--- src/rtl/tm1637_rx_decoder.sv ---
// TM1637 device-side receiver: oversamples the two-wire bus, ACKs bytes,
// interprets commands and keeps a decoded model of the digit registers.
module tm1637_rx_decoder #(
  parameter int unsigned NUM_DIGITS  = 6,
  parameter int unsigned SYNC_STAGES = 2
) (
  input  logic                    clk,
  input  logic                    rst_n,
  input  logic                    tm_clk,
  input  logic                    tm_dio_in,
  output logic                    tm_dio_oe,
  output logic [4*NUM_DIGITS-1:0] digits,
  output logic [NUM_DIGITS-1:0]   digit_err,
  output logic [NUM_DIGITS-1:0]   dp,
  output logic [2:0]              brightness,
  output logic                    display_on,
  output logic                    frame_done,
  output logic                    proto_err
);

  // Never fewer than two synchroniser flops, whatever the caller asks for.
  localparam int unsigned SYNC_N = (SYNC_STAGES < 2) ? 2 : SYNC_STAGES;

  localparam logic [1:0] ST_IDLE  = 2'd0;
  localparam logic [1:0] ST_SHIFT = 2'd1;
  localparam logic [1:0] ST_ACK   = 2'd2;
  localparam logic [1:0] ST_DRAIN = 2'd3;

  // Synchroniser and edge-detect history
  logic [SYNC_N-1:0] clk_sync_q, clk_sync_d;
  logic [SYNC_N-1:0] dio_sync_q, dio_sync_d;
  logic              clk_prev_q, clk_prev_d;
  logic              dio_prev_q, dio_prev_d;

  // Protocol state
  logic [1:0]        state_q, state_d;
  logic [2:0]        bitcnt_q, bitcnt_d;
  logic              bit_open_q, bit_open_d;
  logic [6:0]        shift_q, shift_d;
  logic              first_q, first_d;
  logic              addr_cmd_q, addr_cmd_d;
  logic [2:0]        ptr_q, ptr_d;
  logic              fixed_q, fixed_d;
  logic              wrote_q, wrote_d;
  logic              ack_rise_q, ack_rise_d;
  logic              oe_q, oe_d;

  // Register file and outputs
  logic [NUM_DIGITS-1:0][7:0] seg_q, seg_d;
  logic [2:0]                 bright_q, bright_d;
  logic                       on_q, on_d;
  logic                       frame_q, frame_d;
  logic                       perr_q, perr_d;
  logic [4*NUM_DIGITS-1:0]    digits_q, digits_d;
  logic [NUM_DIGITS-1:0]      derr_q, derr_d;
  logic [NUM_DIGITS-1:0]      dp_q, dp_d;

  // Bus events
  logic       clk_s, dio_s;
  logic       clk_rise_c, clk_fall_c, start_c, stop_c;
  logic [7:0] byte_c;
  logic       ptr_ok_c;

  // Maps bits 6:0 of a segment byte to {digit, error}.
  function automatic logic [4:0] seg_decode(input logic [6:0] pat);
    logic [4:0] r;
    case (pat)
      7'h3F:   r = {4'd0, 1'b0};
      7'h06:   r = {4'd1, 1'b0};
      7'h5B:   r = {4'd2, 1'b0};
      7'h4F:   r = {4'd3, 1'b0};
      7'h66:   r = {4'd4, 1'b0};
      7'h6D:   r = {4'd5, 1'b0};
      7'h7D:   r = {4'd6, 1'b0};
      7'h07:   r = {4'd7, 1'b0};
      7'h7F:   r = {4'd8, 1'b0};
      7'h67:   r = {4'd9, 1'b0};
      default: r = {4'hE, 1'b1};
    endcase
    return r;
  endfunction

  assign clk_s      = clk_sync_q[SYNC_N-1];
  assign dio_s      = dio_sync_q[SYNC_N-1];
  assign clk_rise_c = clk_s & ~clk_prev_q;
  assign clk_fall_c = ~clk_s & clk_prev_q;
  assign start_c    = clk_s & clk_prev_q & ~dio_s & dio_prev_q;
  assign stop_c     = clk_s & clk_prev_q & dio_s & ~dio_prev_q;
  assign byte_c     = {dio_s, shift_q};
  assign ptr_ok_c   = (32'(ptr_q) < NUM_DIGITS);

  // Shift pins through the synchroniser and remember the last synced level.
  always_comb begin
    clk_sync_d = {clk_sync_q[SYNC_N-2:0], tm_clk};
    dio_sync_d = {dio_sync_q[SYNC_N-2:0], tm_dio_in};
    clk_prev_d = clk_s;
    dio_prev_d = dio_s;
  end

  // Framing FSM, command interpretation and segment register writes.
  always_comb begin
    state_d    = state_q;
    bitcnt_d   = bitcnt_q;
    bit_open_d = bit_open_q;
    shift_d    = shift_q;
    first_d    = first_q;
    addr_cmd_d = addr_cmd_q;
    ptr_d      = ptr_q;
    fixed_d    = fixed_q;
    wrote_d    = wrote_q;
    ack_rise_d = ack_rise_q;
    oe_d       = oe_q;
    seg_d      = seg_q;
    bright_d   = bright_q;
    on_d       = on_q;
    frame_d    = 1'b0;
    perr_d     = 1'b0;

    if (start_c) begin
      // New or repeated start: any partial byte is silently dropped.
      state_d    = ST_SHIFT;
      bitcnt_d   = 3'd0;
      bit_open_d = 1'b0;
      first_d    = 1'b1;
      addr_cmd_d = 1'b0;
      wrote_d    = 1'b0;
      ack_rise_d = 1'b0;
      oe_d       = 1'b0;
    end else if (stop_c) begin
      // The rise that sets up a STOP is not a data bit, so only bits
      // closed by a falling edge count as a truncated byte.
      if (state_q == ST_SHIFT && (bitcnt_q - 3'(bit_open_q)) != 3'd0) begin
        perr_d = 1'b1;
      end
      frame_d    = wrote_q;
      state_d    = ST_IDLE;
      wrote_d    = 1'b0;
      ack_rise_d = 1'b0;
      oe_d       = 1'b0;
    end else begin
      case (state_q)
        ST_SHIFT: begin
          if (clk_fall_c) begin
            bit_open_d = 1'b0;
          end else if (clk_rise_c) begin
            shift_d = {dio_s, shift_q[6:1]};
            if (bitcnt_q != 3'd7) begin
              bitcnt_d   = 3'(bitcnt_q + 3'd1);
              bit_open_d = 1'b1;
            end else begin
              bitcnt_d   = 3'd0;
              bit_open_d = 1'b0;
              first_d    = 1'b0;
              ack_rise_d = 1'b0;
              state_d    = ST_ACK;
              if (first_q) begin
                case (byte_c[7:6])
                  2'b01: fixed_d = byte_c[2];
                  2'b11: begin
                    ptr_d      = byte_c[2:0];
                    addr_cmd_d = 1'b1;
                  end
                  2'b10: begin
                    on_d     = byte_c[3];
                    bright_d = byte_c[2:0];
                  end
                  default: begin
                    perr_d  = 1'b1;
                    state_d = ST_DRAIN;
                  end
                endcase
              end else if (addr_cmd_q) begin
                if (ptr_ok_c) begin
                  for (int i = 0; i < NUM_DIGITS; i++) begin
                    if (32'(ptr_q) == 32'(i)) seg_d[i] = byte_c;
                  end
                  wrote_d = 1'b1;
                  if (!fixed_q && ptr_q != 3'd7) ptr_d = 3'(ptr_q + 3'd1);
                end else begin
                  // Out-of-range data is dropped but still acknowledged.
                  perr_d = 1'b1;
                end
              end else begin
                perr_d  = 1'b1;
                state_d = ST_DRAIN;
              end
            end
          end
        end
        ST_ACK: begin
          // Pull DIO low from the 8th fall until the fall after the 9th rise.
          if (clk_fall_c) begin
            if (ack_rise_q) begin
              oe_d       = 1'b0;
              ack_rise_d = 1'b0;
              state_d    = ST_SHIFT;
            end else begin
              oe_d = 1'b1;
            end
          end else if (clk_rise_c && oe_q) begin
            ack_rise_d = 1'b1;
          end
        end
        default: ;
      endcase
    end
  end

  // Decode the next segment contents into registered digit outputs.
  always_comb begin
    digits_d = '0;
    derr_d   = '0;
    dp_d     = '0;
    for (int i = 0; i < NUM_DIGITS; i++) begin
      {digits_d[4*i +: 4], derr_d[i]} = seg_decode(seg_d[i][6:0]);
      dp_d[i] = seg_d[i][7];
    end
  end

  // State and output registers; the synchroniser idles at bus-high.
  always_ff @(posedge clk or negedge rst_n) begin
    if (!rst_n) begin
      clk_sync_q <= '1;
      dio_sync_q <= '1;
      clk_prev_q <= 1'b1;
      dio_prev_q <= 1'b1;
      state_q    <= ST_IDLE;
      bitcnt_q   <= 3'd0;
      bit_open_q <= 1'b0;
      shift_q    <= '0;
      first_q    <= 1'b0;
      addr_cmd_q <= 1'b0;
      ptr_q      <= 3'd0;
      fixed_q    <= 1'b0;
      wrote_q    <= 1'b0;
      ack_rise_q <= 1'b0;
      oe_q       <= 1'b0;
      seg_q      <= '0;
      bright_q   <= 3'd0;
      on_q       <= 1'b0;
      frame_q    <= 1'b0;
      perr_q     <= 1'b0;
      digits_q   <= {NUM_DIGITS{4'hE}};
      derr_q     <= '1;
      dp_q       <= '0;
    end else begin
      clk_sync_q <= clk_sync_d;
      dio_sync_q <= dio_sync_d;
      clk_prev_q <= clk_prev_d;
      dio_prev_q <= dio_prev_d;
      state_q    <= state_d;
      bitcnt_q   <= bitcnt_d;
      bit_open_q <= bit_open_d;
      shift_q    <= shift_d;
      first_q    <= first_d;
      addr_cmd_q <= addr_cmd_d;
      ptr_q      <= ptr_d;
      fixed_q    <= fixed_d;
      wrote_q    <= wrote_d;
      ack_rise_q <= ack_rise_d;
      oe_q       <= oe_d;
      seg_q      <= seg_d;
      bright_q   <= bright_d;
      on_q       <= on_d;
      frame_q    <= frame_d;
      perr_q     <= perr_d;
      digits_q   <= digits_d;
      derr_q     <= derr_d;
      dp_q       <= dp_d;
    end
  end

  assign tm_dio_oe  = oe_q;
  assign digits     = digits_q;
  assign digit_err  = derr_q;
  assign dp         = dp_q;
  assign brightness = bright_q;
  assign display_on = on_q;
  assign frame_done = frame_q;
  assign proto_err  = perr_q;

endmodule

--- config.mk ---
export PLATFORM = asap7
export DESIGN_NAME = tm1637_rx_decoder
export DESIGN_NICKNAME = d
export VERILOG_FILES = /design/src/rtl/tm1637_rx_decoder.sv
export SDC_FILE = /design/constraint.sdc
export NUM_CORES = 1
export LEC_CHECK = 0
export BUFFER_PORTS_ARGS = -buffer_cell BUFx2_ASAP7_75t_R
export CORE_MARGIN = 2
export CORE_UTILIZATION = 35
export CORNER = TC
export DETAILED_ROUTE_END_ITERATION = 7
export PLACE_DENSITY = 0.51
export SYNTH_ARGS = -nofsm -noshare
export SYNTH_HDL_FRONTEND = slang
export SYNTH_SLANG_ARGS = --single-unit
--- constraint.sdc ---
# times in ps, capacitances in fF
create_clock -name clk -period 1250 [get_ports clk]
set_input_delay 62.5 -clock clk [delete_from_list [all_inputs] [get_ports clk]]
set_output_delay 62.5 -clock clk [all_outputs]
set_load 2 [all_outputs]
==> flow_metrics.env, run 1 <==
export IMPL_status="finished, final reports clean"
export IMPL_required_ps=1303
export IMPL_drt_iter0_drc=169
export IMPL_layout_nets=878
export IMPL_clock_latency_ps=70
export IMPL_start_util_pct=35.66
export IMPL_io_pins=47
export IMPL_yosys_cell_types_count=40
export IMPL_die_x_um=20.98
export IMPL_maxCapViolations=0
export IMPL_reg2reg_from="first_q$_DFFE_PN0P_"
export IMPL_clock_sinks=112
export IMPL_ys_seq_elements=112
export IMPL_cp_common_cell="AO21x1"
export IMPL_synth_top_area_cell="DFFASRHQNx1"
export IMPL_avgSynthCellArea_um2=0.1347
export IMPL_critPathKind="flop to flop"
export IMPL_skew_ps=6.024
export IMPL_drc_errors=0
export IMPL_htree_levels=3
export IMPL_drt_total_wl_mm=2.293
export IMPL_overflow=0
export IMPL_fin_ws_ps=712.9
export IMPL_synthFlopType="DFFASRHQNx1"
export IMPL_crit_reg2reg_capture="digits[19]$_DFF_PN1_"
export IMPL_hold_class="input pin to async pin"
export IMPL_hold_viol=0
export IMPL_grt_pass1_vias=6424
export IMPL_ys_seq_area_share_pct=42.08
export IMPL_netlist_area_um2=100.9
export IMPL_drtPass1Iterations=3
export IMPL_cp_slowest_cell="OR5x1"
export IMPL_fin_crit_sh_pct=42.97
export IMPL_yosys_warnings=1
export IMPL_cp_startpoint="first_q$_DFFE_PN0P_"
export IMPL_clock_fmax_mhz=1862
export IMPL_io_buffers=46
export IMPL_crit_path_max_incr_delay_ps=111
export IMPL_grt_start_max_net_pins=49
export IMPL_vias=7311
export IMPL_crit_end="digits[19]$_DFF_PN1_"
export IMPL_worst_slew_pin_slew_ps=179.0
export IMPL_root_buffer="BUFx4"
export IMPL_r2r_setup_slack_ps=713
export IMPL_p_leak_uw=0.08853
export IMPL_track_usage_pct=6.317
export IMPL_area_growth_pct=9.927
export IMPL_finalMaxSlewViolations=0
export IMPL_ys_async_sr_fraction_pct=100.0
export IMPL_wire_per_inst_um=2.288
export IMPL_num_rows=62
export IMPL_die_h_um=20.98
export IMPL_fin_setup_tns_ps=0
export IMPL_p_per_area_nw_per_um2=2008
export IMPL_reg2reg_depth=9
export IMPL_multiInputGateArea_um2=49.62
export IMPL_preCtsSetupSlack_ps=728.3
export IMPL_cp_arrival_ps=590
export IMPL_ir_drop_v=0.0005248
export IMPL_drive_gt1_share_pct=25.85
export IMPL_avgViaCountPerCell=7.296
export IMPL_coreArea_um2=282.9
export IMPL_numCtsBuffers=9
export IMPL_die_area_um2=440.1
export IMPL_syn_instance_count=749
export IMPL_diodes=0
export IMPL_seqCellArea_um2=42.46
export IMPL_synthTopCellsByArea="DFFASRHQNx1, OA21x2, AO21x1, INVx1, NAND2x1"
export IMPL_clk_pin_slew_ps=32
export IMPL_end_kind="flop"
export IMPL_cp_cell_sequence="INVx1 > OR5x1 > BUFx3 > OA211x2 > AO21x1 > NAND3x1 > AO22x1 > AND4x2 > AO21x1"
export IMPL_synth_top_area_share_pct=42.08
export IMPL_min_period_ps=537.1
export IMPL_cts_path_max_buffers=2
export IMPL_rsz0062_at_grt="false"
export IMPL_grt_first_pass_wirelength_mm=3.547
export IMPL_cts_tree="done"
export IMPL_yosysMostFrequentCell="DFFASRHQNx1"
export IMPL_crit_fanout=20
export IMPL_drt_antenna_violating_nets=0
export IMPL_place_hpwl_mm=1.658
export IMPL_gp_congestion=0.5595
export IMPL_yosys_top_cells_count="DFFASRHQNx1, INVx1, OA21x2"
export IMPL_nFillCells=1496
export IMPL_slew_headroom_pct=44.06
export IMPL_finalSetupViolations=0
export IMPL_start_kind="flop"
==> final cells by class <==
| type | instances | area share (%) |
|---|---|---|
| Clock buffer | 13 | 1.301 |
| Clock inverter | 2 | 0.1446 |
| Inverter | 107 | 4.259 |
| Multi-Input combinational cell | 478 | 44.74 |
| Sequential cell | 112 | 38.28 |
| Tap cell | 124 | 3.260 |
| Tie cell | 112 | 4.417 |
| Timing Repair Buffer | 54 | 3.602 |
==> stage by stage <==
stage	hold WS [ps]	total power [uW]	utilization, %	area (um^2)	std cells
floorplan	35.83	158.1	-	105.7	860
global placement	47.03	168.5	38.50	108.9	982
detailed placement	47.45	168.3	38.50	108.9	982
CTS	1.044	223.3	39.15	110.8	1000
global route	5.412	231.0	39.20	110.9	1002
finish	7.939	222.7	39.20	110.9	1002
==> critical path: cells and delay by family, from the launching register on <==
family                 cells  cell delay [ps]
and+or+nand+nor            3              179
DFF                        1              104
AOI/OAI and AO/OA          4              126
buffers and inverters      2              104
==> layout by cell type (no fill, tap or decap), types with 11 or more instances in the layout <==
cell	Yosys	final
TIEHIx1	1	112
AND5x1	11	11
OR4x1	33	33
AO21x1	55	55
NOR2x1	13	13
NAND2x1	40	40
DFFASRHQNx1	112	112
AND4x1	18	18
OAI21x1	16	16
OR2x2	24	24
INVx1	104	104
OR3x1	31	31
AND3x1	38	38
AND2x2	37	37
OA211x2	13	13
AOI21x1	25	25
BUFx2	40	52
OA21x2	57	57
==> worst min path at each step <==
| stage | start | end | slack, ps | depth (start not counted) |
|---|---|---|---|---|
| floorplan | rst_n | clk_prev_q$_DFF_PN1_ | 36 | 0 |
| global placement | clk_sync_q[0]$_DFF_PN1_ | clk_sync_q[1]$_DFF_PN1_ | 47 | 1 |
| detailed placement | clk_sync_q[0]$_DFF_PN1_ | clk_sync_q[1]$_DFF_PN1_ | 47 | 1 |
| CTS | tm_clk | clk_sync_q[0]$_DFF_PN1_ | 1 | 2 |
| global route | rst_n | seg_q[38]$_DFF_PN0_ | 5 | 2 |
| finish | rst_n | seg_q[38]$_DFF_PN0_ | 8 | 2 |
==> power by group <==
part | leakage (uW) | switching (uW) | internal, uW
Sequential | 0.0182 | 25.3 | 82.9
Combinational | 0.0684 | 35.3 | 23.2
Clock | 0.00194 | 34.5 | 21.4
==> metal layers <==
metal  global-route usage [%]  wire length, um  vias up
M5                      1.399               48        0
M1                          -                -     2735
M7                          0                0        -
M3                      12.41             1116      359
M2                      15.52              981     4169
M4                      1.450              147       48
M6                          0                0        0
==> registers in the layout, summed over array words and instances, names as in the netlist <==
| signal | count |
|---|---|
| clk_prev_q | 1 |
| ack_rise_q | 1 |
| dio_prev_q | 1 |
| brightness | 3 |
| display_on | 1 |
| bit_open_q | 1 |
| state_q | 2 |
| frame_done | 1 |
| clk_sync_q | 2 |
| dio_sync_q | 2 |
| seg_q | 42 |
| ptr_q | 3 |
| dp | 6 |
| first_q | 1 |
| shift_q | 7 |
| proto_err | 1 |
| tm_dio_oe | 1 |
| wrote_q | 1 |
| digits | 24 |
| fixed_q | 1 |
| addr_cmd_q | 1 |
| digit_err | 6 |
| bitcnt_q | 3 |
==> kinds of logic (layout without fill, tap and decap cells) <==
family	Yosys count	in the layout	share of synthesized area, %
DFF	112	112	42.08
AOI/OAI and AO/OA	202	202	22.54
buffers and inverters	158	176	8.699
xor gates and xnor gates	6	6	0.9538
other	1	112	0.04335
and+or+nand+nor	270	270	25.68
==> what timing repair did <==
item                                   CTS  global route
gates resized for setup                  0             0
hold buffers                             3             2
endpoints found under the hold margin   16             2
setup buffers                            0             0
No activity file was read; power rests on OpenSTA's default activity.
==> run 2, diff against run 1 <==
--- a/config.mk
+++ b/config.mk
@@ -5,12 +5,13 @@
 export SDC_FILE = /design/constraint.sdc
 export NUM_CORES = 1
 export LEC_CHECK = 0
+export ABC_AREA = 1
 export BUFFER_PORTS_ARGS = -buffer_cell BUFx2_ASAP7_75t_R
 export CORE_MARGIN = 2
 export CORE_UTILIZATION = 35
 export CORNER = TC
 export DETAILED_ROUTE_END_ITERATION = 7
-export PLACE_DENSITY = 0.51
+export PLACE_DENSITY = 0.53
 export SYNTH_ARGS = -nofsm -noshare
 export SYNTH_HDL_FRONTEND = slang
 export SYNTH_SLANG_ARGS = --single-unit
==> constraint.sdc (replaced) <==
# times in ps, capacitances in fF
create_clock -name clk -period 470 [get_ports clk]
set_input_delay 23.5 -clock clk [delete_from_list [all_inputs] [get_ports clk]]
set_output_delay 23.5 -clock clk [all_outputs]
set_load 2 [all_outputs]
==> flow_metrics.env, run 2 <==
export IMPL_finalSetupViolations=0
export IMPL_cts_path_max_buffers=2
export IMPL_die_h_um=20.90
export IMPL_yosysMostFrequentCell="INVx1"
export IMPL_avgViaCountPerCell=6.095
export IMPL_p_leak_uw=0.08575
export IMPL_cp_common_cell="NAND2x1"
export IMPL_seqCellArea_um2=42.46
export IMPL_netlist_area_um2=99.96
export IMPL_worst_slew_pin_slew_ps=166.6
export IMPL_syn_instance_count=726
export IMPL_skew_ps=6.406
export IMPL_yosys_top_cells_count="INVx1, DFFASRHQNx1, NOR2x1"
export IMPL_maxCapViolations=0
export IMPL_synth_top_area_cell="DFFASRHQNx1"
export IMPL_cp_slowest_cell="DFFASRHQNx1"
export IMPL_overflow=0
export IMPL_fin_setup_tns_ps=0
export IMPL_coreArea_um2=276.6
export IMPL_status="finished, final reports clean"
export IMPL_avgSynthCellArea_um2=0.1377
export IMPL_p_per_area_nw_per_um2=5215
export IMPL_finalPower_uw=589.3
export IMPL_drtPass1Iterations=4
export IMPL_drc_errors=0
export IMPL_top_register="seg_q"
export IMPL_clock_sinks=112
export IMPL_clk_pin_slew_ps=34
export IMPL_ys_async_sr_fraction_pct=100.0
export IMPL_grt_first_pass_wirelength_mm=2.883
export IMPL_hold_class="input pin to async pin"
export IMPL_die_x_um=20.90
export IMPL_drive_gt1_share_pct=21.98
export IMPL_final_common_cell="INVx1"
export IMPL_mostFrequentLayoutCells="INVx1, DFFASRHQNx1, TIEHIx1"
export IMPL_grt_start_max_net_pins=68
export IMPL_min_period_ps=442.7
export IMPL_numCtsBuffers=9
export IMPL_critPathKind="flop to flop"
export IMPL_wire_per_inst_um=1.767
export IMPL_finalMaxSlewViolations=0
export IMPL_gp_congestion=0.5479
export IMPL_yosys_warnings=1
export IMPL_ir_drop_v=0.001473
export IMPL_drt_total_wl_mm=1.808
export IMPL_drt_antenna_violating_nets=0
export IMPL_htree_levels=3
export IMPL_crit_fanout=9
export IMPL_clock_fmax_mhz=2259
export IMPL_multiInputGateArea_um2=48.30
export IMPL_start_kind="flop"
export IMPL_rsz0062_at_grt="false"
export IMPL_timing_hold_ws_ps=13.39
export IMPL_cts_tree="done"
export IMPL_yosys_cell_types_count=38
export IMPL_vias=6235
export IMPL_fin_crit_sh_pct=94.19
export IMPL_cp_arrival_ps=492
export IMPL_io_pins=47
export IMPL_required_ps=519
export IMPL_hold_viol=0
export IMPL_synth_top_area_share_pct=42.47
export IMPL_io_buffers=46
export IMPL_crit_path_max_incr_delay_ps=88
export IMPL_clock_latency_ps=70
export IMPL_synthTopCellsByArea="DFFASRHQNx1, NOR2x1, NAND2x1, OAI21x1, INVx1"
export IMPL_slew_headroom_pct=47.94
export IMPL_root_buffer="BUFx4"
export IMPL_ys_seq_area_share_pct=42.47
export IMPL_diodes=0
export IMPL_cp_cell_sequence="BUFx3 > NAND2x1 > NOR2x1 > NAND2x1 > NOR2x2 > NOR2x1 > AOI21x1 > NAND3x1 > INVx1 > NAND2x1 > AND2x2 > NAND2x1 > OAI21x1"
export IMPL_track_usage_pct=5.121
export IMPL_nFillCells=1431
export IMPL_area_growth_pct=13.04
export IMPL_postCtsSetupBuffers=0
export IMPL_start_util_pct=36.14
export IMPL_place_inst=995
export IMPL_ys_seq_elements=112
export IMPL_grt_pass1_vias=5770
export IMPL_synthFlopType="DFFASRHQNx1"
export IMPL_place_hpwl_mm=1.391
export IMPL_largest_register_ff_count=42
export IMPL_fin_cells=1023
export IMPL_die_area_um2=436.8
export IMPL_num_rows=61
export IMPL_drt_iter0_drc=164
export IMPL_layout_nets=900
export IMPL_end_kind="flop"
export IMPL_utilization_pct=40.85
-- run 2: cell count changes in the layout (fill, tap and decap cells not counted), moves of 19 or more --
cell and change:
OR4x1 -28, OR3x1 -25, OAI21x1 +43, OA21x2 -49, OR2x2 -24, NAND2x1 +39
NAND2x2 +22, INVx2 +19, NOR2x1 +75
-- run 2: layer usage --
layer  global-route usage, %  routed length, um  vias up
M7                         0                  0        -
M6                         0                  0        0
M5                     1.310                 36        0
M4                     1.213                 87       43
M3                     10.42                908      145
M2                     11.96                776     3550
M1                         -                  -     2497
-- run 2: path summary, 6_finish.rpt --
| kind | start | to | slack (ps) | cells past startpoint |
|---|---|---|---|---|
| setup / recovery | first_q$_DFFE_PN0P_ | digits[19]$_DFF_PN1_ | 27 | 13 |
| setup reg to reg | first_q$_DFFE_PN0P_ | digits[19]$_DFF_PN1_ | 27 | 13 |
| max in group asynchronous | rst_n | digits[5]$_DFF_PN1_ | 353 | 5 |
| min in group clk | tm_dio_in | dio_sync_q[0]$_DFF_PN1_ | 18 | 5 |
| hold / removal | rst_n | bitcnt_q[0]$_DFFE_PN0P_ | 13 | 5 |
| hold reg to reg | clk_sync_q[0]$_DFF_PN1_ | clk_sync_q[1]$_DFF_PN1_ | 46 | 1 |
-- run 2: area by class of cell --
| class | count | area share, % |
|---|---|---|
| inverter | 140 | 5.858 |
| clock buffer | 11 | 1.032 |
| timing repair buffer | 71 | 4.865 |
| tie | 112 | 4.335 |
| multi-input combinational | 450 | 42.75 |
| clock inverter | 5 | 0.4387 |
| sequential | 112 | 37.57 |
| tap | 122 | 3.148 |
-- run 2: repair_timing --
item,in CTS,in global routing
hold endpoints to repair,35,0
setup endpoints to repair,0,0
hold buffers,12,0
gates resized for setup,0,0
-- run 2: power breakdown --
| part | internal (uW) | total (uW) | switching (uW) |
|---|---|---|---|
| clock | 50.6 | 149 | 98.7 |
| sequential | 222 | 256 | 34.1 |
| combinational | 61.0 | 184 | 123 |
-- run 2: logic make-up after synthesis --
group | share of synthesized area, %
buf+inv | 9.160
other cells | 0.04376
simple gates | 31.99
flops | 42.47
xor+xnor | 0.1604
compound gates | 16.18
-- run 2: stage by stage --
step / worst slack, ps / instance area, um^2
after floorplan: 70.86 / 104.8
after global placement: 33.39 / 110.5
after detailed placement: 29.87 / 110.5
after CTS: 28.27 / 113.0
after global routing: 7.358 / 113.0
final: 27.28 / 113.0
-- run 2: worst max-delay path, delay by kind of cell (launching register included) --
family          cells  cell delay, ps
compound gates      2              43
buf+inv             2              54
flops               1              88
simple gates        9             233
==> run 3, diff against run 2 <==
--- a/config.mk
+++ b/config.mk
@@ -12,6 +12,7 @@
 export CORNER = TC
 export DETAILED_ROUTE_END_ITERATION = 7
 export PLACE_DENSITY = 0.53
+export REMOVE_ABC_BUFFERS = 1
 export SYNTH_ARGS = -nofsm -noshare
 export SYNTH_HDL_FRONTEND = slang
 export SYNTH_SLANG_ARGS = --single-unit
==> constraint.sdc (replaced) <==
# times in ps, capacitances in fF
create_clock -name clk -period 380 [get_ports clk]
set_input_delay 19 -clock clk [delete_from_list [all_inputs] [get_ports clk]]
set_output_delay 19 -clock clk [all_outputs]
set_load 2 [all_outputs]
==> flow_metrics.env, run 3 (synthesized netlist as in run 2, its figures left out) <==
export IMPL_hold_viol=0
export IMPL_mostFrequentLayoutCells="BUFx3, DFFASRHQNx1, TIEHIx1"
export IMPL_drt_antenna_violating_nets=0
export IMPL_fin_crit_sh_pct=102.7
export IMPL_cp_cell_sequence="BUFx6f > INVx8 > NOR2x2 > NAND2x2 > NOR2x2 > BUFx6f > NAND2x2 > NAND2x1 > OAI21x1 > NOR2x1 > NAND2x1 > INVx1 > AOI22x1 > NAND2x2 > OAI21x1"
export IMPL_grt_first_pass_wirelength_mm=3.233
export IMPL_clock_fmax_mhz=2563
export IMPL_seqPwrFrac_pct=37.2
export IMPL_end_kind="flop"
export IMPL_p_per_area_nw_per_um2=6199
export IMPL_ir_drop_v=0.002290
export IMPL_num_rows=61
export IMPL_avgViaCountPerCell=5.903
export IMPL_p_sw_uw=326.9
export IMPL_critPathKind="flop to flop"
export IMPL_die_h_um=20.90
export IMPL_violations="setup timing"
export IMPL_utilization_pct=46.50
export IMPL_cp_arrival_ps=441
export IMPL_crit_reg2reg_capture="digits[23]$_DFF_PN1_"
export IMPL_io_buffers=46
export IMPL_crit_fanout=8
export IMPL_required_ps=431
export IMPL_reg2reg_depth=15
export IMPL_coreArea_um2=276.6
export IMPL_crit_path_max_incr_delay_ps=69
export IMPL_place_inst=1098
export IMPL_final_common_cell="BUFx3"
export IMPL_finalPower_uw=797.3
export IMPL_p_leak_uw=0.1190
export IMPL_comb_power_share_pct=38.6
export IMPL_drt_iter0_drc=155
export IMPL_start_util_pct=36.14
export IMPL_gp_congestion=0.5464
export IMPL_reg2reg_from="first_q$_DFFE_PN0P_"
export IMPL_slew_headroom_pct=35.54
export IMPL_skew_ps=5.583
export IMPL_maxCapViolations=0
export IMPL_vias=6906
export IMPL_drc_errors=0
export IMPL_finalMaxSlewViolations=0
export IMPL_die_x_um=20.90
export IMPL_wire_per_inst_um=1.714
export IMPL_design_area_um2=128.6
export IMPL_io_pins=47
export IMPL_drt_total_wl_mm=2.005
export IMPL_grt_start_max_net_pins=48
export IMPL_finalSetupViolations=21
export IMPL_internal_power_uw=470.2
export IMPL_layout_nets=1047
export IMPL_whs_path_depth=5
export IMPL_diodes=0
export IMPL_hold_class="input pin to flop"
export IMPL_top_register="seg_q"
export IMPL_rsz0062_at_grt="true"
export IMPL_place_hpwl_mm=1.513
export IMPL_die_area_um2=436.8
export IMPL_clock_sinks=112
export IMPL_clk_pin_slew_ps=33
export IMPL_swShare_pct=41.01
export IMPL_numCtsBuffers=9
export IMPL_cp_slowest_cell="DFFASRHQNx1"
export IMPL_overflow=0
export IMPL_grt_pass1_vias=6459
export IMPL_area_growth_pct=28.66
export IMPL_start_kind="flop"
export IMPL_cts_path_max_buffers=2
export IMPL_root_buffer="BUFx4"
export IMPL_fin_cells=1170
export IMPL_fin_ws_ps=-10.13
export IMPL_track_usage_pct=5.695
export IMPL_largest_register_ff_count=42
export IMPL_drive_gt1_share_pct=35.21
export IMPL_htree_levels=3
export IMPL_holdPathEnd="dio_sync_q[0]$_DFF_PN1_"
export IMPL_cp_common_cell="NAND2x2"
export IMPL_min_period_ps=390.1
export IMPL_post_dp_cell_area_um2=120.0
export IMPL_status="finished, violations left"
export IMPL_clock_power_share_pct=24.3
export IMPL_timing_hold_ws_ps=10.66
export IMPL_clock_latency_ps=70
export IMPL_worst_slew_pin_slew_ps=206.3
export IMPL_r2r_setup_slack_ps=-10
export IMPL_drtPass1Iterations=3
export IMPL_cts_tree="done"
export IMPL_hold_start="tm_dio_in"
[run 3: changes by cell type in the layout (fill, tap and decap cells not counted), moves of 3 or more]
cell and delta:
BUFx3 +131, BUFx6f +13, NAND2x2 +13, NAND2x1 -12
INVx1 -5, NAND3x1 -4, NAND3x2 +4, INVx2 +3
INVx5 -3, NOR2x2 +3
[run 3: worst max-delay path by stage]
stage / start / to
after global routing: first_q$_DFFE_PN0P_ / digits[23]$_DFF_PN1_
final: first_q$_DFFE_PN0P_ / digits[23]$_DFF_PN1_
after floorplan: first_q$_DFFE_PN0P_ / digits[15]$_DFF_PN1_
after detailed placement: first_q$_DFFE_PN0P_ / digits[7]$_DFF_PN1_
after CTS: first_q$_DFFE_PN0P_ / digits[23]$_DFF_PN1_
after global placement: first_q$_DFFE_PN0P_ / digits[22]$_DFF_PN1_
[run 3: power by group through the flow]
stage | clock, uW | combinational, uW | sequential (uW)
2_1_floorplan | 0 | 164 | 330
3_3_place_gp | 0 | 285 | 310
3_5_place_dp | 0 | 285 | 310
4_1_cts | 199 | 307 | 296
5_1_grt | 209 | 325 | 298
6_report | 194 | 308 | 296
[run 3: worst max-delay path: cells and delay by family, from the launching register on]
kind	cells	cell delay [ps]
buffers and inverters	4	73
AO/OA/AOI/OAI	3	55
flip-flops	1	69
AND/OR/NAND/NOR	8	168
[run 3: layout make-up]
cell class / count / area (um^2)
Clock buffer: 13 / 1.516
Sequential cell: 112 / 42.46
Multi-Input combinational cell: 452 / 50.01
Clock inverter: 3 / 0.2916
Tie cell: 112 / 4.899
Tap cell: 122 / 3.558
Inverter: 140 / 6.721
Fill cell: 1540 / 148.0
Timing Repair Buffer: 216 / 19.16
[run 3: what timing repair did]
action / CTS / global route
cloned: 2 / 0
pin swaps: 59 / 40
endpoints found under the setup margin: 30 / 30
setup buffers: 25 / 19
endpoints found under the hold margin: 22 / 0
resized for setup: 26 / 11
hold buffers: 11 / 0
[run 3: metal layers]
metal | global-route usage (%) | wire length, um | vias up
M7 | 0 | 0 | -
M6 | 0 | 0 | 0
M5 | 1.319 | 39 | 0
M4 | 1.392 | 109 | 44
M3 | 11.63 | 1007 | 209
M2 | 13.34 | 848 | 3864
M1 | - | - | 2789
[run 3: metrics by stage]
step	TNS, ps	setup slack (ps)
6_report	-105.2	-10.13
3_3_place_gp	-329.6	-20.99
3_5_place_dp	-405.6	-28.23
4_1_cts	-161.3	-13.89
5_1_grt	-515.0	-26.16
2_1_floorplan	-2261	-111.2
